`src/rtl/nec_ir_tx.sv`:
```
// NEC infrared frame generator: leader, 32 LSB-first data bits, stop burst, then
// repeat codes every T_PERIOD cycles while hold stays asserted at each period end.
module nec_ir_tx #(
    parameter int T_LEAD_L    = 450000,
    parameter int T_LEAD_H    = 225000,
    parameter int T_REP_H     = 112500,
    parameter int T_MARK      = 28000,
    parameter int T_ONE_H     = 84500,
    parameter int T_ZERO_H    = 28000,
    parameter int T_PERIOD    = 5500000,
    parameter int CARRIER_DIV = 1316
) (
    input  logic       sys_clk,
    input  logic       sys_rst,
    input  logic       start,
    input  logic [7:0] addr,
    input  logic [7:0] data,
    input  logic       hold,
    output logic       busy,
    output logic       done,
    output logic       ir_out,
    output logic       ir_led
);

    typedef enum logic [3:0] {
        IDLE,
        LEAD_L,
        LEAD_H,
        BIT_L,
        BIT_H,
        STOP_L,
        GAP,
        REP_L,
        REP_H,
        REP_STOP
    } state_t;

    localparam logic [22:0] D_LEAD_L = 23'(T_LEAD_L - 1);
    localparam logic [22:0] D_LEAD_H = 23'(T_LEAD_H - 1);
    localparam logic [22:0] D_REP_H  = 23'(T_REP_H - 1);
    localparam logic [22:0] D_MARK   = 23'(T_MARK - 1);
    localparam logic [22:0] D_ONE_H  = 23'(T_ONE_H - 1);
    localparam logic [22:0] D_ZERO_H = 23'(T_ZERO_H - 1);
    localparam logic [22:0] P_LAST   = 23'(T_PERIOD - 1);
    localparam logic [10:0] C_LAST   = 11'(CARRIER_DIV - 1);
    localparam logic [10:0] C_HALF   = 11'(CARRIER_DIV / 2);

    state_t      state;
    state_t      next_state;
    logic [22:0] state_cnt;
    logic [22:0] state_last;
    logic [22:0] period_cnt;
    logic [31:0] shift;
    logic [5:0]  bit_cnt;
    logic [10:0] carrier_cnt;
    logic        at_last;
    logic        gap_end;
    logic        mark_now;
    logic        mark_next;

    function automatic logic is_mark(input state_t s);
        return (s == LEAD_L) || (s == BIT_L) || (s == STOP_L) ||
               (s == REP_L)  || (s == REP_STOP);
    endfunction

    assign mark_now  = is_mark(state);
    assign mark_next = is_mark(next_state);
    assign at_last   = (state_cnt == state_last);
    assign gap_end   = (state == GAP) && (period_cnt == P_LAST);

    assign busy   = (state != IDLE);
    assign ir_out = ~mark_now;
    assign ir_led = mark_now && (carrier_cnt < C_HALF);

    always_ff @(posedge sys_clk or posedge sys_rst) begin
        if (sys_rst) begin
            state <= IDLE;
        end else begin
            state <= next_state;
        end
    end

    // Final count of the current state; a data space depends on the bit in flight.
    always_comb begin
        state_last = D_MARK;
        case (state)
            LEAD_L:  state_last = D_LEAD_L;
            REP_L:   state_last = D_LEAD_L;
            LEAD_H:  state_last = D_LEAD_H;
            REP_H:   state_last = D_REP_H;
            BIT_H:   state_last = shift[0] ? D_ONE_H : D_ZERO_H;
            default: state_last = D_MARK;
        endcase
    end

    always_comb begin
        next_state = state;
        case (state)
            IDLE:     if (start)   next_state = LEAD_L;
            LEAD_L:   if (at_last) next_state = LEAD_H;
            LEAD_H:   if (at_last) next_state = BIT_L;
            BIT_L:    if (at_last) next_state = BIT_H;
            BIT_H:    if (at_last) next_state = (bit_cnt == 6'd31) ? STOP_L : BIT_L;
            STOP_L:   if (at_last) next_state = GAP;
            GAP:      if (gap_end) next_state = hold ? REP_L : IDLE;
            REP_L:    if (at_last) next_state = REP_H;
            REP_H:    if (at_last) next_state = REP_STOP;
            REP_STOP: if (at_last) next_state = GAP;
            default:  next_state = IDLE;
        endcase
    end

    // No state ever transitions to itself, so a state change always restarts the
    // in-state count; the period count restarts at frame start and each repeat.
    always_ff @(posedge sys_clk or posedge sys_rst) begin
        if (sys_rst) begin
            state_cnt   <= '0;
            period_cnt  <= '0;
            carrier_cnt <= '0;
            done        <= 1'b0;
        end else begin
            state_cnt <= (next_state != state) ? 23'd0 : state_cnt + 23'd1;

            if (state == IDLE) begin
                period_cnt <= '0;
            end else if (next_state == REP_L && state != REP_L) begin
                period_cnt <= '0;
            end else begin
                period_cnt <= period_cnt + 23'd1;
            end

            if (mark_next && !mark_now) begin
                carrier_cnt <= '0;
            end else if (mark_now && carrier_cnt != C_LAST) begin
                carrier_cnt <= carrier_cnt + 11'd1;
            end else begin
                carrier_cnt <= '0;
            end

            done <= gap_end && !hold;
        end
    end

    always_ff @(posedge sys_clk or posedge sys_rst) begin
        if (sys_rst) begin
            shift   <= '0;
            bit_cnt <= '0;
        end else if (state == IDLE && start) begin
            shift   <= {~data, data, ~addr, addr};
            bit_cnt <= '0;
        end else if (state == BIT_H && at_last) begin
            shift   <= {1'b0, shift[31:1]};
            bit_cnt <= bit_cnt + 6'd1;
        end
    end

endmodule

```
`config.mk`:
```
export PLATFORM = ihp-sg13g2
export DESIGN_NAME = nec_ir_tx
export DESIGN_NICKNAME = d
export VERILOG_FILES = /design/src/rtl/nec_ir_tx.sv
export SDC_FILE = /design/constraint.sdc
export NUM_CORES = 1
export LEC_CHECK = 0
export ABC_AREA = 1
export BUFFER_PORTS_ARGS = -buffer_cell sg13g2_buf_2
export CORE_ASPECT_RATIO = 0.9
export CORE_MARGIN = 24
export CORE_UTILIZATION = 65
export DETAILED_ROUTE_END_ITERATION = 8
export PLACE_DENSITY_LB_ADDON = 0.08
export REMOVE_ABC_BUFFERS = 1
export SETUP_SLACK_MARGIN = 0.15
export SYNTH_ARGS = -nofsm -noshare
export SYNTH_HDL_FRONTEND = slang
export SYNTH_SLANG_ARGS = --single-unit
```
`constraint.sdc`:
```
create_clock -name sys_clk -period 4.05 [get_ports sys_clk]
set_input_delay 0.2025 -clock sys_clk [delete_from_list [all_inputs] [get_ports sys_clk]]
set_output_delay 0.2025 -clock sys_clk [all_outputs]
set_load 0.01 [all_outputs]
```
======== After elaboration in Yosys (flattened, before gate mapping) ========
Index checks and enable logic that the tools add are counted.
storage, ports and cells
  register bits after elaboration ......... 100
  input bits .............................. 20
  output and inout bits ................... 4
cells by class
  $add $sub $neg .......................... 4
  magnitude comparators ................... 1
  equality and inequality tests ........... 20
  mux-type cells .......................... 23
  bitwise logic cells ..................... 3
  reduce and logical (&&, ||, !) cells .... 23
operator list
  kind                                                           count
  case mux 19 bit (4 select lines)                               1
  two-way mux 23 bit                                             3
  two-way mux 32 bit                                             2
  adder 23 x 1 -> 23 bit (second input constant)                 2
  two-way mux 4 bit                                              9
  case mux 4 bit (9 select lines)                                1
  equality test 4 x 3 -> 1 bit (second input constant)           6
  equality test 23 bit                                           1
  equality test 23 bit (second input constant)                   1
  two-way mux 11 bit                                             2
  two-way mux 17 bit                                             1
  inverter 8 bit                                                 2
  equality test 4 x 2 -> 1 bit (second input constant)           3
  equality test 4 bit (second input constant)                    3
  two-way mux 6 bit                                              2
  adder 11 x 1 -> 11 bit (second input constant)                 1
  less-than comparator 11 x 10 -> 1 bit (second input constant)  1
  != test 11 bit (second input constant)                         1
  equality test 4 x 1 -> 1 bit (second input constant)           2
  logical AND 1 bit                                              8
  logical OR 1 bit                                               8
  adder 6 x 1 -> 6 bit (second input constant)                   1
  equality test 6 x 5 -> 1 bit (second input constant)           1
  two-way mux 3 bit                                              2
  8 further kinds                                                10

======== Logic depth before layout (Yosys ltp) ========
Gate-level depths: netlist of the first run.
  depth after elaboration ................. 13
  depth in mapped cells ................... 21

======== Worst setup path after synthesis of the first run ========
OpenSTA, ideal clock, no wires.
  path kind ............................... register -> register
  from .................................... register state[2]
  to ...................................... register state_cnt[15]
  data arrival time ....................... 1.580 ns
  required time ........................... 3.929 ns
  slack ................................... 2.348 ns
  stages on the path, launching flop included .. 17
  path buffers ............................ 3
  clock period less this slack ............ 1.702 ns
  cells stage by stage .................... dfrbpq_1 inv_2 nor2_2 nand3_1 buf_4 o21ai_1 nand3_1 nor3_2 nand3_1 buf_4 nand2_2 nand2_2 nor2_2 nand3_1 a21oi_2 buf_8 nor3_2
on the way
  word-level cells in the longest chain between the ends .. 8
  elaborated cells between the ends (all ways) .. 27
  those cells by class .................... 11 x eq/ne; 12 x mux; 4 x reduce/logical
RTL lines
  item                                                                                 line    source
  start, declared                                                                      48      state_t state;
  start signal, assigned                                                               79      state <= next_state;
  equality test 4 x 1 -> 1 bit / equality test 4 x 3 -> 1 bit (equally long branches)  86, 98
  OR reduction 2 bit (no source line)                                                  --
  case mux 19 bit (4 select lines)                                                     86      case (state)
  equality test 23 bit                                                                 68      assign at_last = (state_cnt == state_last);
  two-way mux 4 bit, or another cell as far along                                      100     LEAD_L: if (at_last) next_state = LEAD_H;
  case mux 4 bit (9 select lines) (*)                                                  98      case (state)
  net next_state[0]                                                                    49      state_t next_state;
  != test 4 bit (*)                                                                    122     state_cnt <= (next_state != state) ? 23'd0 : state_cnt + 23'd1;
  two-way mux 23 bit (*)                                                               122
  end signal, assigned                                                                 122
  end, declared                                                                        50      logic [22:0] state_cnt;
The timed path passes the listed nets; every way through them passes the cells marked *.
A chain may end at the register's enable or synchronous reset.

======== Worst setup path after layout of the first run ========
  from .................................... register state[2]
  to ...................................... register state_cnt[17]
Same word-level chain as after synthesis.

==> metrics.txt, run 1 <==
# TYPE chip_impl_metric gauge
chip_impl_info{name="run_status",value="finished, violations left"} 1
chip_impl_info{name="failing_checks",value="max-fanout violations"} 1
chip_impl_metric{name="period_needed",unit="ps"} 2677
chip_impl_metric{name="drive_gt1_frac",unit=""} 0.1566
chip_impl_metric{name="vias_per_cell",unit=""} 5.936
chip_impl_metric{name="worst_skew_pair.late_latency",unit="ps"} 330
chip_impl_metric{name="maxSlewHeadroom",unit=""} 0.8605
chip_impl_info{name="worstSetupEndpoint",value="state_cnt[17]"} 1
chip_impl_metric{name="fill_cells",unit=""} 684
chip_impl_metric{name="ant_nets",unit=""} 0
chip_impl_metric{name="clock_sink_count",unit=""} 100
chip_impl_metric{name="worst-endpoint-arrival",unit="ps"} 2870
chip_impl_metric{name="worst-r2r-cell-count",unit=""} 16
chip_impl_info{name="r2r_start",value="state[2]"} 1
chip_impl_metric{name="required",unit="ps"} 4240
chip_impl_metric{name="max_clock_freq",unit="GHz"} 0.3736
chip_impl_metric{name="grt_pass1_wl",unit="um"} 25680
chip_impl_metric{name="final-setup-viol-count",unit=""} 0
chip_impl_metric{name="n_tap_cell",unit=""} 0
chip_impl_metric{name="final_cells",unit=""} 747
chip_impl_metric{name="route.final.wire_length",unit="um"} 15230
chip_impl_info{name="cp-start-kind",value="register"} 1
chip_impl_metric{name="vias_in_the_first_global_route",unit=""} 4462
chip_impl_metric{name="wl_per_cell",unit="um"} 20.38
chip_impl_metric{name="antenna_found_initial",unit=""} 0
chip_impl_metric{name="finish.instance_area",unit="um^2"} 10710
chip_impl_info{name="crit_path_start",value="state[2]"} 1
chip_impl_metric{name="syn_to_final_growth",unit="%"} 7.130
chip_impl_metric{name="synthDistinctLibCells",unit=""} 30
chip_impl_metric{name="io_buffer_count",unit=""} 23
chip_impl_metric{name="post-route-util",unit=""} 0.7237
chip_impl_metric{name="clock_tree.htree_level_count",unit=""} 4
chip_impl_metric{name="hold_violations",unit=""} 0
chip_impl_info{name="layout_common_cells",value="sg13g2_nor2_1, sg13g2_dfrbpq_1, sg13g2_inv_1"} 1
chip_impl_metric{name="clock_pin_slew_reported_for_the_worst_setup_and_hold_paths_after_clock_tree_synthesis",unit="ps"} 40
chip_impl_metric{name="ys_warn_count",unit=""} 1
chip_impl_info{name="rr_endpoint",value="state_cnt[17]"} 1
chip_impl_metric{name="yosysTopAreaCellShare",unit=""} 0.4898
chip_impl_metric{name="storage_element_area",unit="um^2"} 4899
chip_impl_metric{name="tightest_slew",unit="ps"} 349.7
chip_impl_metric{name="dp_hpwl",unit="um"} 11910
chip_impl_metric{name="drt_pre_antenna_iters",unit=""} 4
chip_impl_metric{name="post-route-drc-count",unit=""} 0
chip_impl_metric{name="antenna_cells",unit=""} 0
chip_impl_metric{name="die_outline_height",unit="um"} 165.7
chip_impl_metric{name="gr-usage-all-layers",unit=""} 0.07140
chip_impl_metric{name="synth.ff_latch_count",unit=""} 100
chip_impl_info{name="critPathKind",value="reg -> reg"} 1
chip_impl_metric{name="number_of_standard_cell_rows_in_the_floorplan",unit=""} 30
chip_impl_metric{name="netlist_area",unit="um^2"} 10000
chip_impl_metric{name="drv_fanout",unit=""} 1
chip_impl_metric{name="setup.reg_to_reg.worst_slack",unit="ps"} 1370
chip_impl_metric{name="die_width",unit="um"} 178.8
chip_impl_metric{name="area_occupied_by_multi_input_gates",unit="um^2"} 4333
chip_impl_metric{name="path_max_fanout",unit=""} 8
chip_impl_metric{name="grt_start_max_net_pins",unit=""} 17
chip_impl_info{name="grt_setup_unrepaired",value="no"} 1
chip_impl_info{name="synth.area.top_cells",value="sg13g2_dfrbpq_1, sg13g2_nor2_1, sg13g2_nand2_1"} 1
chip_impl_metric{name="setup-tns-final",unit="ps"} 0
chip_impl_metric{name="finalMaxSlewViolations",unit=""} 0
chip_impl_metric{name="initial_utilization",unit=""} 0.6755
chip_impl_metric{name="max_cap_violations",unit=""} 0
chip_impl_metric{name="postCtsSetupBuffers",unit=""} 0
chip_impl_metric{name="placeableCoreArea",unit="um^2"} 14810
chip_impl_metric{name="finClkSkew",unit="ps"} 6.566
chip_impl_metric{name="cell_area_power_density",unit="nW/um^2"} 174.2
chip_impl_metric{name="die_outline_area",unit="um^2"} 29610
chip_impl_metric{name="dpl-instance-area",unit="um^2"} 10240
chip_impl_info{name="cts_tree",value="built"} 1
chip_impl_metric{name="p_leak",unit="nW"} 311.0
chip_impl_metric{name="clock_tree.buffer_depth",unit=""} 2
chip_impl_metric{name="finalWeightedCongestion",unit=""} 0.4639
chip_impl_info{name="commonest_non_fill_non_tap_cell_in_the_layout",value="sg13g2_nor2_1"} 1
chip_impl_metric{name="synth.yosys.seq_area_share",unit=""} 0.4898
chip_impl_metric{name="post-route-period-util",unit=""} 0.6609
chip_impl_metric{name="first_iter_violations",unit=""} 228
chip_impl_metric{name="irDropWorstVdd",unit="uV"} 1797
chip_impl_metric{name="numPlacedInstances",unit=""} 717
chip_impl_metric{name="synthesis.instances",unit=""} 676
chip_impl_info{name="critical_path.endpoint_type",value="register"} 1
chip_impl_metric{name="grt_overflow_total",unit=""} 0
chip_impl_info{name="cts_root_buffer",value="sg13g2_buf_4"} 1
chip_impl_metric{name="dr_total_vias",unit=""} 4434
chip_impl_info{name="netlist.top_cell.by_area",value="sg13g2_dfrbpq_1"} 1
chip_impl_metric{name="syn_avg_cell_area",unit="um^2"} 14.79
chip_impl_info{name="worst_hold_path_type",value="in -> reg"} 1
chip_impl_metric{name="layout.nets",unit=""} 757
chip_impl_metric{name="cts-buffers-inserted",unit=""} 17
chip_impl_metric{name="ioPinCount",unit=""} 24
[kinds of logic after synthesis]
| group | synth area share |
|---|---|
| buffers and inverters | 0.07692 |
| XOR/XNOR | 0.03774 |
| AO/OA/AOI/OAI | 0.08218 |
| AND/OR/NAND/NOR | 0.3133 |
| flip-flops | 0.4898 |
[synthesized netlist by cell type]
library cell / count
sg13g2_nor3_2: 24
sg13g2_nand2_2: 21
sg13g2_a21o_1: 3
sg13g2_buf_2: 2
sg13g2_buf_8: 5
sg13g2_nor4_2: 2
sg13g2_and2_1: 2
sg13g2_nor4_1: 5
sg13g2_nand3b_1: 2
sg13g2_nand2_1: 86
sg13g2_nor2_1: 104
sg13g2_xor2_1: 2
sg13g2_nand2b_1: 7
sg13g2_a21oi_1: 44
sg13g2_buf_1: 14
sg13g2_nor3_1: 45
sg13g2_dfrbpq_1: 100
sg13g2_o21ai_1: 36
sg13g2_inv_2: 7
sg13g2_a21oi_2: 3
sg13g2_a221oi_1: 1
sg13g2_inv_1: 83
sg13g2_nand4_1: 4
sg13g2_xnor2_1: 24
sg13g2_buf_4: 2
sg13g2_nor2b_1: 6
sg13g2_nor2_2: 17
sg13g2_nand3_1: 21
sg13g2_or2_1: 1
sg13g2_nor2b_2: 3
[per-stage QoR]
| stage | power [W] | hold WS, ps | setup WS, ps |
|---|---|---|---|
| 6_report | 0.001866 | 70.72 | 1373 |
| 5_1_grt | 0.001914 | 47.05 | 1143 |
| 4_1_cts | 0.001874 | 4.864 | 1460 |
| 3_5_place_dp | 0.001329 | 265.6 | 1471 |
| 3_3_place_gp | 0.001329 | 255.9 | 1629 |
| 2_1_floorplan | 0.001321 | 246.3 | 991.0 |
[power breakdown]
part / total (W) / internal [W] / switching (W)
Combinational: 0.0000222 / 0.00000747 / 0.0000147
Sequential: 0.00129 / 0.00129 / 0
Clock: 0.000551 / 0.000307 / 0.000244
[cell type report]
type	count	share of cell area
timing repair buffer	65	0.04877
clock buffer	17	0.03658
clock inverter	12	0.006097
inverter	90	0.04691
multi-input combinational	463	0.4044
sequential	100	0.4572
[routing by layer]
layer | track usage | wire length [um]
Metal2 | 0.1822 | 8286
Metal3 | 0.1102 | 6519
Metal4 | 0 | 421
Metal5 | 0 | 0
[how the worst min path moves through the flow]
stage	slack, ps	endpoint	from	cells past startpoint
2_1_floorplan	250	carrier_cnt[0]	carrier_cnt[0]	1
3_3_place_gp	260	carrier_cnt[0]	carrier_cnt[0]	1
3_5_place_dp	270	carrier_cnt[0]	carrier_cnt[0]	1
4_1_cts	5	done	hold	2
5_1_grt	50	shift[31]	data[7]	3
6_report	70	shift[31]	data[7]	3
[worst max-delay path: stages, from the launching register on]
cell and delay, ps:
sg13g2_dfrbpq_1 250, sg13g2_inv_2 80, sg13g2_nor2_2 120, sg13g2_nand3_1 290, sg13g2_o21ai_1 130, sg13g2_nand3_1 120
sg13g2_nor3_2 140, sg13g2_nand3_1 330, sg13g2_nand2_2 100, sg13g2_nand2_1 90, sg13g2_inv_1 70, sg13g2_nand2_2 60
sg13g2_nand2_1 40, sg13g2_nand3_1 150, sg13g2_buf_1 210, sg13g2_buf_1 240, sg13g2_nor3_2 110
[what timing repair did]
item,in CTS,in global routing
hold buffers,0,1
hold endpoints to repair,0,1
gates resized for setup,0,0
[registers in the layout, indices dropped and copies added (netlist names)]
signal,count
bit_cnt,6
state,4
shift,32
period_cnt,23
state_cnt,23
carrier_cnt,11
done,1
No activity file was read; power rests on OpenSTA's default activity.
==> run 2, diff against run 1 <==
--- a/config.mk
+++ b/config.mk
@@ -9,7 +9,7 @@
 export BUFFER_PORTS_ARGS = -buffer_cell sg13g2_buf_2
 export CORE_ASPECT_RATIO = 0.9
 export CORE_MARGIN = 24
-export CORE_UTILIZATION = 65
+export CORE_UTILIZATION = 61
 export DETAILED_ROUTE_END_ITERATION = 8
 export PLACE_DENSITY_LB_ADDON = 0.08
 export REMOVE_ABC_BUFFERS = 1
==> constraint.sdc (replaced) <==
create_clock -name sys_clk -period 2.55 [get_ports sys_clk]
set_input_delay 0.1275 -clock sys_clk [delete_from_list [all_inputs] [get_ports sys_clk]]
set_output_delay 0.1275 -clock sys_clk [all_outputs]
set_load 0.01 [all_outputs]
==> run 2 against run 1 <==
Net effect: the flow still finishes with violations (max-fanout violations); global-route usage shrank 0.15 points; wire length is 1.7% lower; final area is 1.4% higher; clock skew fell by 2.8 ps; sequential share of layout area is 0.63 points lower; hold slack worse by 52 ps; combinational power increased by 77%; non-clock buffer count up 9.
==> metrics.txt, run 2 (synthesis results as in run 1) <==
# TYPE chip_impl_metric gauge
chip_impl_metric{name="die_outline_area",unit="um^2"} 31010
chip_impl_info{name="cp-start-kind",value="register"} 1
chip_impl_metric{name="irDropWorstVdd",unit="uV"} 8442
chip_impl_info{name="critical_path.endpoint_type",value="register"} 1
chip_impl_metric{name="hold_ws",unit="ps"} 18.47
chip_impl_info{name="largest-register",value="shift"} 1
chip_impl_metric{name="post-route-util",unit=""} 0.6874
chip_impl_metric{name="setup-tns-final",unit="ps"} 0
chip_impl_metric{name="cell_area_power_density",unit="nW/um^2"} 274.0
chip_impl_metric{name="power.net_switching",unit="W"} 0.0004189
chip_impl_info{name="top_regs",value="shift x32, period_cnt x23, state_cnt x23"} 1
chip_impl_metric{name="drv_fanout",unit=""} 1
chip_impl_metric{name="antenna_cells",unit=""} 0
chip_impl_metric{name="post-route-drc-count",unit=""} 0
chip_impl_metric{name="internal_power",unit="W"} 0.002557
chip_impl_metric{name="die_width",unit="um"} 183.0
chip_impl_metric{name="numPlacedInstances",unit=""} 719
chip_impl_metric{name="clock_tree.htree_level_count",unit=""} 4
chip_impl_metric{name="fill_cells",unit=""} 780
chip_impl_metric{name="ant_nets",unit=""} 0
chip_impl_metric{name="n_tap_cell",unit=""} 0
chip_impl_metric{name="placeableCoreArea",unit="um^2"} 15810
chip_impl_metric{name="worst-endpoint-arrival",unit="ps"} 2400
chip_impl_metric{name="area_occupied_by_multi_input_gates",unit="um^2"} 4333
chip_impl_metric{name="number_of_standard_cell_rows_in_the_floorplan",unit=""} 31
chip_impl_info{name="grt_setup_unrepaired",value="no"} 1
chip_impl_metric{name="period_needed",unit="ps"} 2169
chip_impl_metric{name="vias_in_the_first_global_route",unit=""} 4544
chip_impl_metric{name="final_cells",unit=""} 756
chip_impl_metric{name="dp_hpwl",unit="um"} 11560
chip_impl_metric{name="required",unit="ps"} 2780
chip_impl_info{name="layout_common_cells",value="sg13g2_nor2_1, sg13g2_dfrbpq_1, sg13g2_inv_1"} 1
chip_impl_metric{name="worst_skew_pair.late_latency",unit="ps"} 340
chip_impl_info{name="worst_hold_path_type",value="in -> reg"} 1
chip_impl_metric{name="finalWeightedCongestion",unit=""} 0.4835
chip_impl_metric{name="first_iter_violations",unit=""} 193
chip_impl_metric{name="grt_pass1_wl",unit="um"} 26060
chip_impl_metric{name="gr-usage-all-layers",unit=""} 0.06985
chip_impl_metric{name="max_cap_violations",unit=""} 0
chip_impl_metric{name="finalMaxSlewViolations",unit=""} 0
chip_impl_metric{name="post-route-period-util",unit=""} 0.8504
chip_impl_info{name="critPathKind",value="reg -> reg"} 1
chip_impl_metric{name="cts-buffers-inserted",unit=""} 17
chip_impl_metric{name="max_clock_freq",unit="GHz"} 0.4611
chip_impl_metric{name="io_buffer_count",unit=""} 23
chip_impl_metric{name="pwr-share-seq",unit=""} 0.690
chip_impl_metric{name="finish.instance_area",unit="um^2"} 10860
chip_impl_metric{name="storage_element_area",unit="um^2"} 4899
chip_impl_metric{name="initial_utilization",unit=""} 0.6328
chip_impl_metric{name="hold_violations",unit=""} 0
chip_impl_metric{name="ioPinCount",unit=""} 24
chip_impl_metric{name="drt_pre_antenna_iters",unit=""} 4
chip_impl_metric{name="largest_reg_flops",unit=""} 32
chip_impl_metric{name="grt_start_max_net_pins",unit=""} 17
chip_impl_metric{name="drive_gt1_frac",unit=""} 0.1680
chip_impl_metric{name="power.combinational.fraction",unit=""} 0.013
chip_impl_metric{name="final-setup-viol-count",unit=""} 0
chip_impl_metric{name="clock_sink_count",unit=""} 100
chip_impl_metric{name="tightest_slew",unit="ps"} 229.2
chip_impl_metric{name="antenna_found_initial",unit=""} 0
chip_impl_metric{name="clock_pin_slew_reported_for_the_worst_setup_and_hold_paths_after_clock_tree_synthesis",unit="ps"} 40
chip_impl_metric{name="path_max_fanout",unit=""} 7
chip_impl_info{name="run_status",value="finished, violations left"} 1
chip_impl_metric{name="route.final.wire_length",unit="um"} 14970
chip_impl_metric{name="finClkSkew",unit="ps"} 3.756
chip_impl_metric{name="sw_frac_of_total",unit=""} 0.1407
chip_impl_info{name="crit_family",value="simple AND/OR/NAND/NOR gates"} 1
chip_impl_info{name="cts_tree",value="built"} 1
chip_impl_metric{name="critical-path-max-stage-delay",unit="ps"} 260
chip_impl_metric{name="clkPwrFrac",unit=""} 0.297
chip_impl_metric{name="maxSlewHeadroom",unit=""} 0.9086
chip_impl_metric{name="clock_tree.buffer_depth",unit=""} 2
chip_impl_info{name="failing_checks",value="max-fanout violations"} 1
chip_impl_info{name="commonest_non_fill_non_tap_cell_in_the_layout",value="sg13g2_nor2_1"} 1
chip_impl_metric{name="syn_to_final_growth",unit="%"} 8.635
chip_impl_metric{name="p_leak",unit="nW"} 363.6
chip_impl_info{name="crit_chain",value="inv_2 > nor2_1 > nand2_2 > nand2_2 > xnor2_1 > nor2_1 > nand2_1 > nor2_2 > nand3_1 > buf_4 > nand2_2 > nand2_1 > nor2_1 > nand3_1 > nand3_1 > buf_1 > buf_1 > nor3_2"} 1
chip_impl_info{name="cts_root_buffer",value="sg13g2_buf_4"} 1
chip_impl_metric{name="vias_per_cell",unit=""} 5.796
chip_impl_info{name="timing.critical_path.slowest_stage_cell",value="sg13g2_dfrbpq_1"} 1
chip_impl_metric{name="wl_per_cell",unit="um"} 19.81
chip_impl_metric{name="layout.nets",unit=""} 766
chip_impl_metric{name="grt_overflow_total",unit=""} 0
chip_impl_metric{name="crit_buf_inv",unit=""} 4
chip_impl_metric{name="dr_total_vias",unit=""} 4382
chip_impl_metric{name="dpl-instance-area",unit="um^2"} 10280
chip_impl_metric{name="die_outline_height",unit="um"} 169.5
-- run 2: cell count changes in the layout (fill, tap and decap cells not counted) --
cell                  delta
sg13g2_dlygate4sd3_1     +4
sg13g2_buf_8             +1
sg13g2_buf_4             +3
sg13g2_buf_2             +6
sg13g2_buf_1             -5
-- run 2: worst reg2reg max path: cells and delay by family, from the launching register on --
kind | cells | stage delay (ps)
flops | 1 | 260
buf+inv | 4 | 550
simple gates | 13 | 1140
xor+xnor | 1 | 100
-- run 2: cell type report --
class | count | share of cell area
Timing Repair Buffer | 74 | 0.06196
Sequential cell | 100 | 0.4509
Clock buffer | 17 | 0.03607
Inverter | 90 | 0.04626
Multi-Input combinational cell | 463 | 0.3988
Clock inverter | 12 | 0.006012
-- run 2: final timing paths --
kind	startpoint	endpoint	slack [ps]	cells past startpoint
max in group asynchronous	sys_rst	state_cnt[12]	1690	5
min in group asynchronous	sys_rst	shift[13]	120	2
worst max register to register	state[1]	state_cnt[14]	380	18
worst max-delay path	state[1]	state_cnt[14]	380	18
worst min register to register	carrier_cnt[0]	carrier_cnt[0]	270	1
worst min-delay path	addr[1]	shift[9]	20	4
-- run 2: what timing repair did --
action / CTS / global route
hold buffers: 5 / 0
endpoints found under the hold margin: 5 / 0
setup buffers: 2 / 1
gates cloned: 0 / 0
endpoints found under the setup margin: 11 / 34
pin swaps: 1 / 1
resized for setup: 0 / 4
-- run 2: per-layer routing --
metal	vias to the layer above	track usage	wire length, um
Metal1	2399	-	-
Metal2	1910	0.1773	8242
Metal3	73	0.1093	6374
Metal4	0	0.0008746	356
Metal5	-	0	0
-- run 2: power groups by stage --
| stage | logic, W | clock network, W | registers [W] |
|---|---|---|---|
| after floorplan | 0.0000148 | 0 | 0.00208 |
| after global placement | 0.0000348 | 0 | 0.00208 |
| after detailed placement | 0.0000352 | 0 | 0.00208 |
| after CTS | 0.0000402 | 0.000903 | 0.00205 |
| after global routing | 0.0000433 | 0.000972 | 0.00205 |
| final | 0.0000393 | 0.000884 | 0.00205 |
-- run 2: metrics by stage --
| step | worst slack [ps] | total power (W) |
|---|---|---|
| floorplan | -509.0 | 0.002098 |
| global placement | 231.4 | 0.002111 |
| detailed placement | 92.81 | 0.002111 |
| CTS | 235.4 | 0.002997 |
| global route | 180.7 | 0.003066 |
| finish | 381.4 | 0.002977 |
==> run 3, diff against run 2 <==
--- a/config.mk
+++ b/config.mk
@@ -9,7 +9,7 @@
 export BUFFER_PORTS_ARGS = -buffer_cell sg13g2_buf_2
 export CORE_ASPECT_RATIO = 0.9
 export CORE_MARGIN = 24
-export CORE_UTILIZATION = 61
+export CORE_UTILIZATION = 65
 export DETAILED_ROUTE_END_ITERATION = 8
 export PLACE_DENSITY_LB_ADDON = 0.08
 export REMOVE_ABC_BUFFERS = 1
==> constraint.sdc (replaced) <==
create_clock -name sys_clk -period 2.7 [get_ports sys_clk]
set_input_delay 0.135 -clock sys_clk [delete_from_list [all_inputs] [get_ports sys_clk]]
set_output_delay 0.135 -clock sys_clk [all_outputs]
set_load 0.01 [all_outputs]
==> run 3 against run 2 <==
Net effect: the run still ends with max-fanout violations unresolved; sequential power shrank 5%; cell count decreased by 0.66%; combinational power down 13%; sequential share of layout area rose by 0.43 points; count of clock-buffer cells in the layout stayed put; critical path type unchanged.
==> metrics.txt, run 3 (synthesis results as in run 1) <==
# TYPE chip_impl_metric gauge
chip_impl_metric{name="drive_gt1_frac",unit=""} 0.1585
chip_impl_metric{name="route.final.wire_length",unit="um"} 15740
chip_impl_metric{name="clock_tree.buffer_depth",unit=""} 2
chip_impl_metric{name="largest_reg_flops",unit=""} 32
chip_impl_info{name="commonest_non_fill_non_tap_cell_in_the_layout",value="sg13g2_nor2_1"} 1
chip_impl_info{name="critPathKind",value="reg -> reg"} 1
chip_impl_info{name="cts_tree",value="built"} 1
chip_impl_metric{name="cell_area_power_density",unit="nW/um^2"} 260.2
chip_impl_info{name="grt_setup_unrepaired",value="no"} 1
chip_impl_info{name="worst_hold_path_type",value="in -> reg"} 1
chip_impl_info{name="largest-register",value="shift"} 1
chip_impl_metric{name="clock_pin_slew_reported_for_the_worst_setup_and_hold_paths_after_clock_tree_synthesis",unit="ps"} 40
chip_impl_metric{name="post-route-period-util",unit=""} 0.8645
chip_impl_metric{name="irDropWorstVdd",unit="uV"} 3069
chip_impl_metric{name="n_tap_cell",unit=""} 0
chip_impl_info{name="timing.critical_path.mode_cell",value="sg13g2_nand3_1"} 1
chip_impl_metric{name="max_cap_violations",unit=""} 0
chip_impl_metric{name="clock_tree.htree_level_count",unit=""} 4
chip_impl_info{name="failing_checks",value="max-fanout violations"} 1
chip_impl_metric{name="clock_sink_count",unit=""} 100
chip_impl_metric{name="vias_in_the_first_global_route",unit=""} 4587
chip_impl_metric{name="p_leak",unit="nW"} 310.4
chip_impl_metric{name="vias_per_cell",unit=""} 6.007
chip_impl_metric{name="grt_start_max_net_pins",unit=""} 17
chip_impl_metric{name="ctsResizeCount",unit=""} 0
chip_impl_metric{name="wl_per_cell",unit="um"} 20.96
chip_impl_metric{name="syn_to_final_growth",unit="%"} 7.602
chip_impl_metric{name="hold_ws",unit="ps"} 24.50
chip_impl_metric{name="finClkSkew",unit="ps"} 5.253
chip_impl_info{name="timing.critical_path.slowest_stage_cell",value="sg13g2_nand3_1"} 1
chip_impl_metric{name="critical-path-max-stage-delay",unit="ps"} 300
chip_impl_metric{name="setup-tns-final",unit="ps"} 0
chip_impl_metric{name="ant_nets",unit=""} 0
chip_impl_metric{name="period_needed",unit="ps"} 2334
chip_impl_metric{name="tightest_slew",unit="ps"} 362.8
chip_impl_metric{name="required",unit="ps"} 2900
chip_impl_metric{name="gr-usage-all-layers",unit=""} 0.07483
chip_impl_info{name="layout_common_cells",value="sg13g2_nor2_1, sg13g2_dfrbpq_1, sg13g2_inv_1"} 1
chip_impl_info{name="top_regs",value="shift x32, period_cnt x23, state_cnt x23"} 1
chip_impl_info{name="crit_chain",value="inv_2 > nor2_2 > nand3_1 > buf_4 > o21ai_1 > nand3_1 > nor3_2 > nand3_1 > buf_2 > nand2_2 > nand2_1 > inv_1 > nand2_2 > nand2_1 > nand3_1 > buf_1 > nor3_2"} 1
chip_impl_metric{name="placeableCoreArea",unit="um^2"} 14810
chip_impl_metric{name="antenna_cells",unit=""} 0
chip_impl_metric{name="antenna_found_initial",unit=""} 0
chip_impl_metric{name="finalMaxSlewViolations",unit=""} 0
chip_impl_metric{name="post-route-drc-count",unit=""} 0
chip_impl_metric{name="io_buffer_count",unit=""} 23
chip_impl_metric{name="dr_total_vias",unit=""} 4511
chip_impl_metric{name="grt_overflow_total",unit=""} 0
chip_impl_info{name="run_status",value="finished, violations left"} 1
chip_impl_metric{name="hold_violations",unit=""} 0
chip_impl_info{name="cp-start-kind",value="register"} 1
chip_impl_metric{name="final-setup-viol-count",unit=""} 0
chip_impl_info{name="critical_path.endpoint_type",value="register"} 1
chip_impl_metric{name="dp_hpwl",unit="um"} 12190
chip_impl_metric{name="crit_buf_inv",unit=""} 5
chip_impl_metric{name="layout.nets",unit=""} 761
chip_impl_metric{name="ioPinCount",unit=""} 24
chip_impl_metric{name="worst-endpoint-arrival",unit="ps"} 2530
chip_impl_metric{name="max_clock_freq",unit="GHz"} 0.4284
chip_impl_metric{name="die_outline_area",unit="um^2"} 29610
chip_impl_metric{name="path_max_fanout",unit=""} 8
chip_impl_metric{name="drv_fanout",unit=""} 1
chip_impl_info{name="crit_family",value="simple AND/OR/NAND/NOR gates"} 1
chip_impl_metric{name="die_width",unit="um"} 178.8
chip_impl_info{name="cts_root_buffer",value="sg13g2_buf_4"} 1
chip_impl_metric{name="finalWeightedCongestion",unit=""} 0.4669
chip_impl_metric{name="drt_pre_antenna_iters",unit=""} 4
chip_impl_metric{name="number_of_standard_cell_rows_in_the_floorplan",unit=""} 30
chip_impl_metric{name="grt_pass1_wl",unit="um"} 26620
chip_impl_metric{name="first_iter_violations",unit=""} 287
chip_impl_metric{name="initial_utilization",unit=""} 0.6755
chip_impl_metric{name="worst_skew_pair.late_latency",unit="ps"} 340
chip_impl_metric{name="die_outline_height",unit="um"} 165.7
chip_impl_metric{name="maxSlewHeadroom",unit=""} 0.8553
chip_impl_metric{name="cts-buffers-inserted",unit=""} 17
run 3: changes by cell type in the layout (fill, tap and decap cells not counted):
| cell | change |
|---|---|
| sg13g2_buf_8 | -1 |
| sg13g2_buf_2 | -5 |
| sg13g2_buf_1 | +6 |
| sg13g2_dlygate4sd3_1 | -3 |
| sg13g2_buf_4 | -2 |
run 3: path summary, 6_finish.rpt:
kind | endpoint | slack (ps) | from | cells after the start
hold / removal | shift[13] | 20 | addr[5] | 4
max in group asynchronous | carrier_cnt[7] | 1830 | sys_rst | 5
setup reg to reg | state_cnt[14] | 370 | state[2] | 17
min in group asynchronous | shift[6] | 140 | sys_rst | 2
setup / recovery | state_cnt[14] | 370 | state[2] | 17
hold reg to reg | carrier_cnt[0] | 270 | carrier_cnt[0] | 1
run 3: worst reg2reg max path, delay by kind of cell (launching register included):
family | cells | stage delay [ps]
DFF | 1 | 250
and+or+nand+nor | 11 | 1240
AOI/OAI and AO/OA | 1 | 60
buffers and inverters | 5 | 660
run 3: timing repair:
action                                  4_1_cts  5_1_grt
endpoints found under the setup margin        9       28
endpoints found under the hold margin         2        0
hold buffers                                  2        0
pin swaps                                     1        1
setup buffers                                 3        1
run 3: metrics by stage:
stage | total power [W] | util | cell area (um^2) | cells | setup WS (ps)
after CTS | 0.002823 | 0.7259 | 10750 | 750 | 273.4
after detailed placement | 0.001994 | 0.6912 | 10230 | 716 | 138.4
after global routing | 0.002877 | 0.7268 | 10760 | 751 | 157.5
final | 0.002800 | 0.7268 | 10760 | 751 | 365.8
after global placement | 0.001993 | 0.6912 | 10230 | 716 | 297.5
after floorplan | 0.001981 | - | 9734 | 653 | -359.0
run 3: area by class of cell:
cell class              count  area (um^2)
fillers                   675         4044
flip-flops and latches    100         4899
repair buffers             69        569.7
inverters                  90        502.6
clock buffers              17        391.9
clock inverters            12        65.32
multi-input cells         463         4333
run 3: power breakdown:
| part | internal, W | switching [W] |
|---|---|---|
| combinational | 0.0000120 | 0.0000223 |
| sequential | 0.00194 | 0 |
| clock | 0.000461 | 0.000366 |
| total | 0.00241 | 0.000388 |
run 3: metal layers:
metal | vias to the layer above | share of wire | routed length [um] | GRT usage
Metal1 | 2384 | - | - | -
Metal2 | 2019 | 0.55 | 8624 | 0.1927
Metal3 | 108 | 0.42 | 6618 | 0.1135
Metal4 | 0 | 0.032 | 497 | 0.0007390
Metal5 | - | 0 | 0 | 0
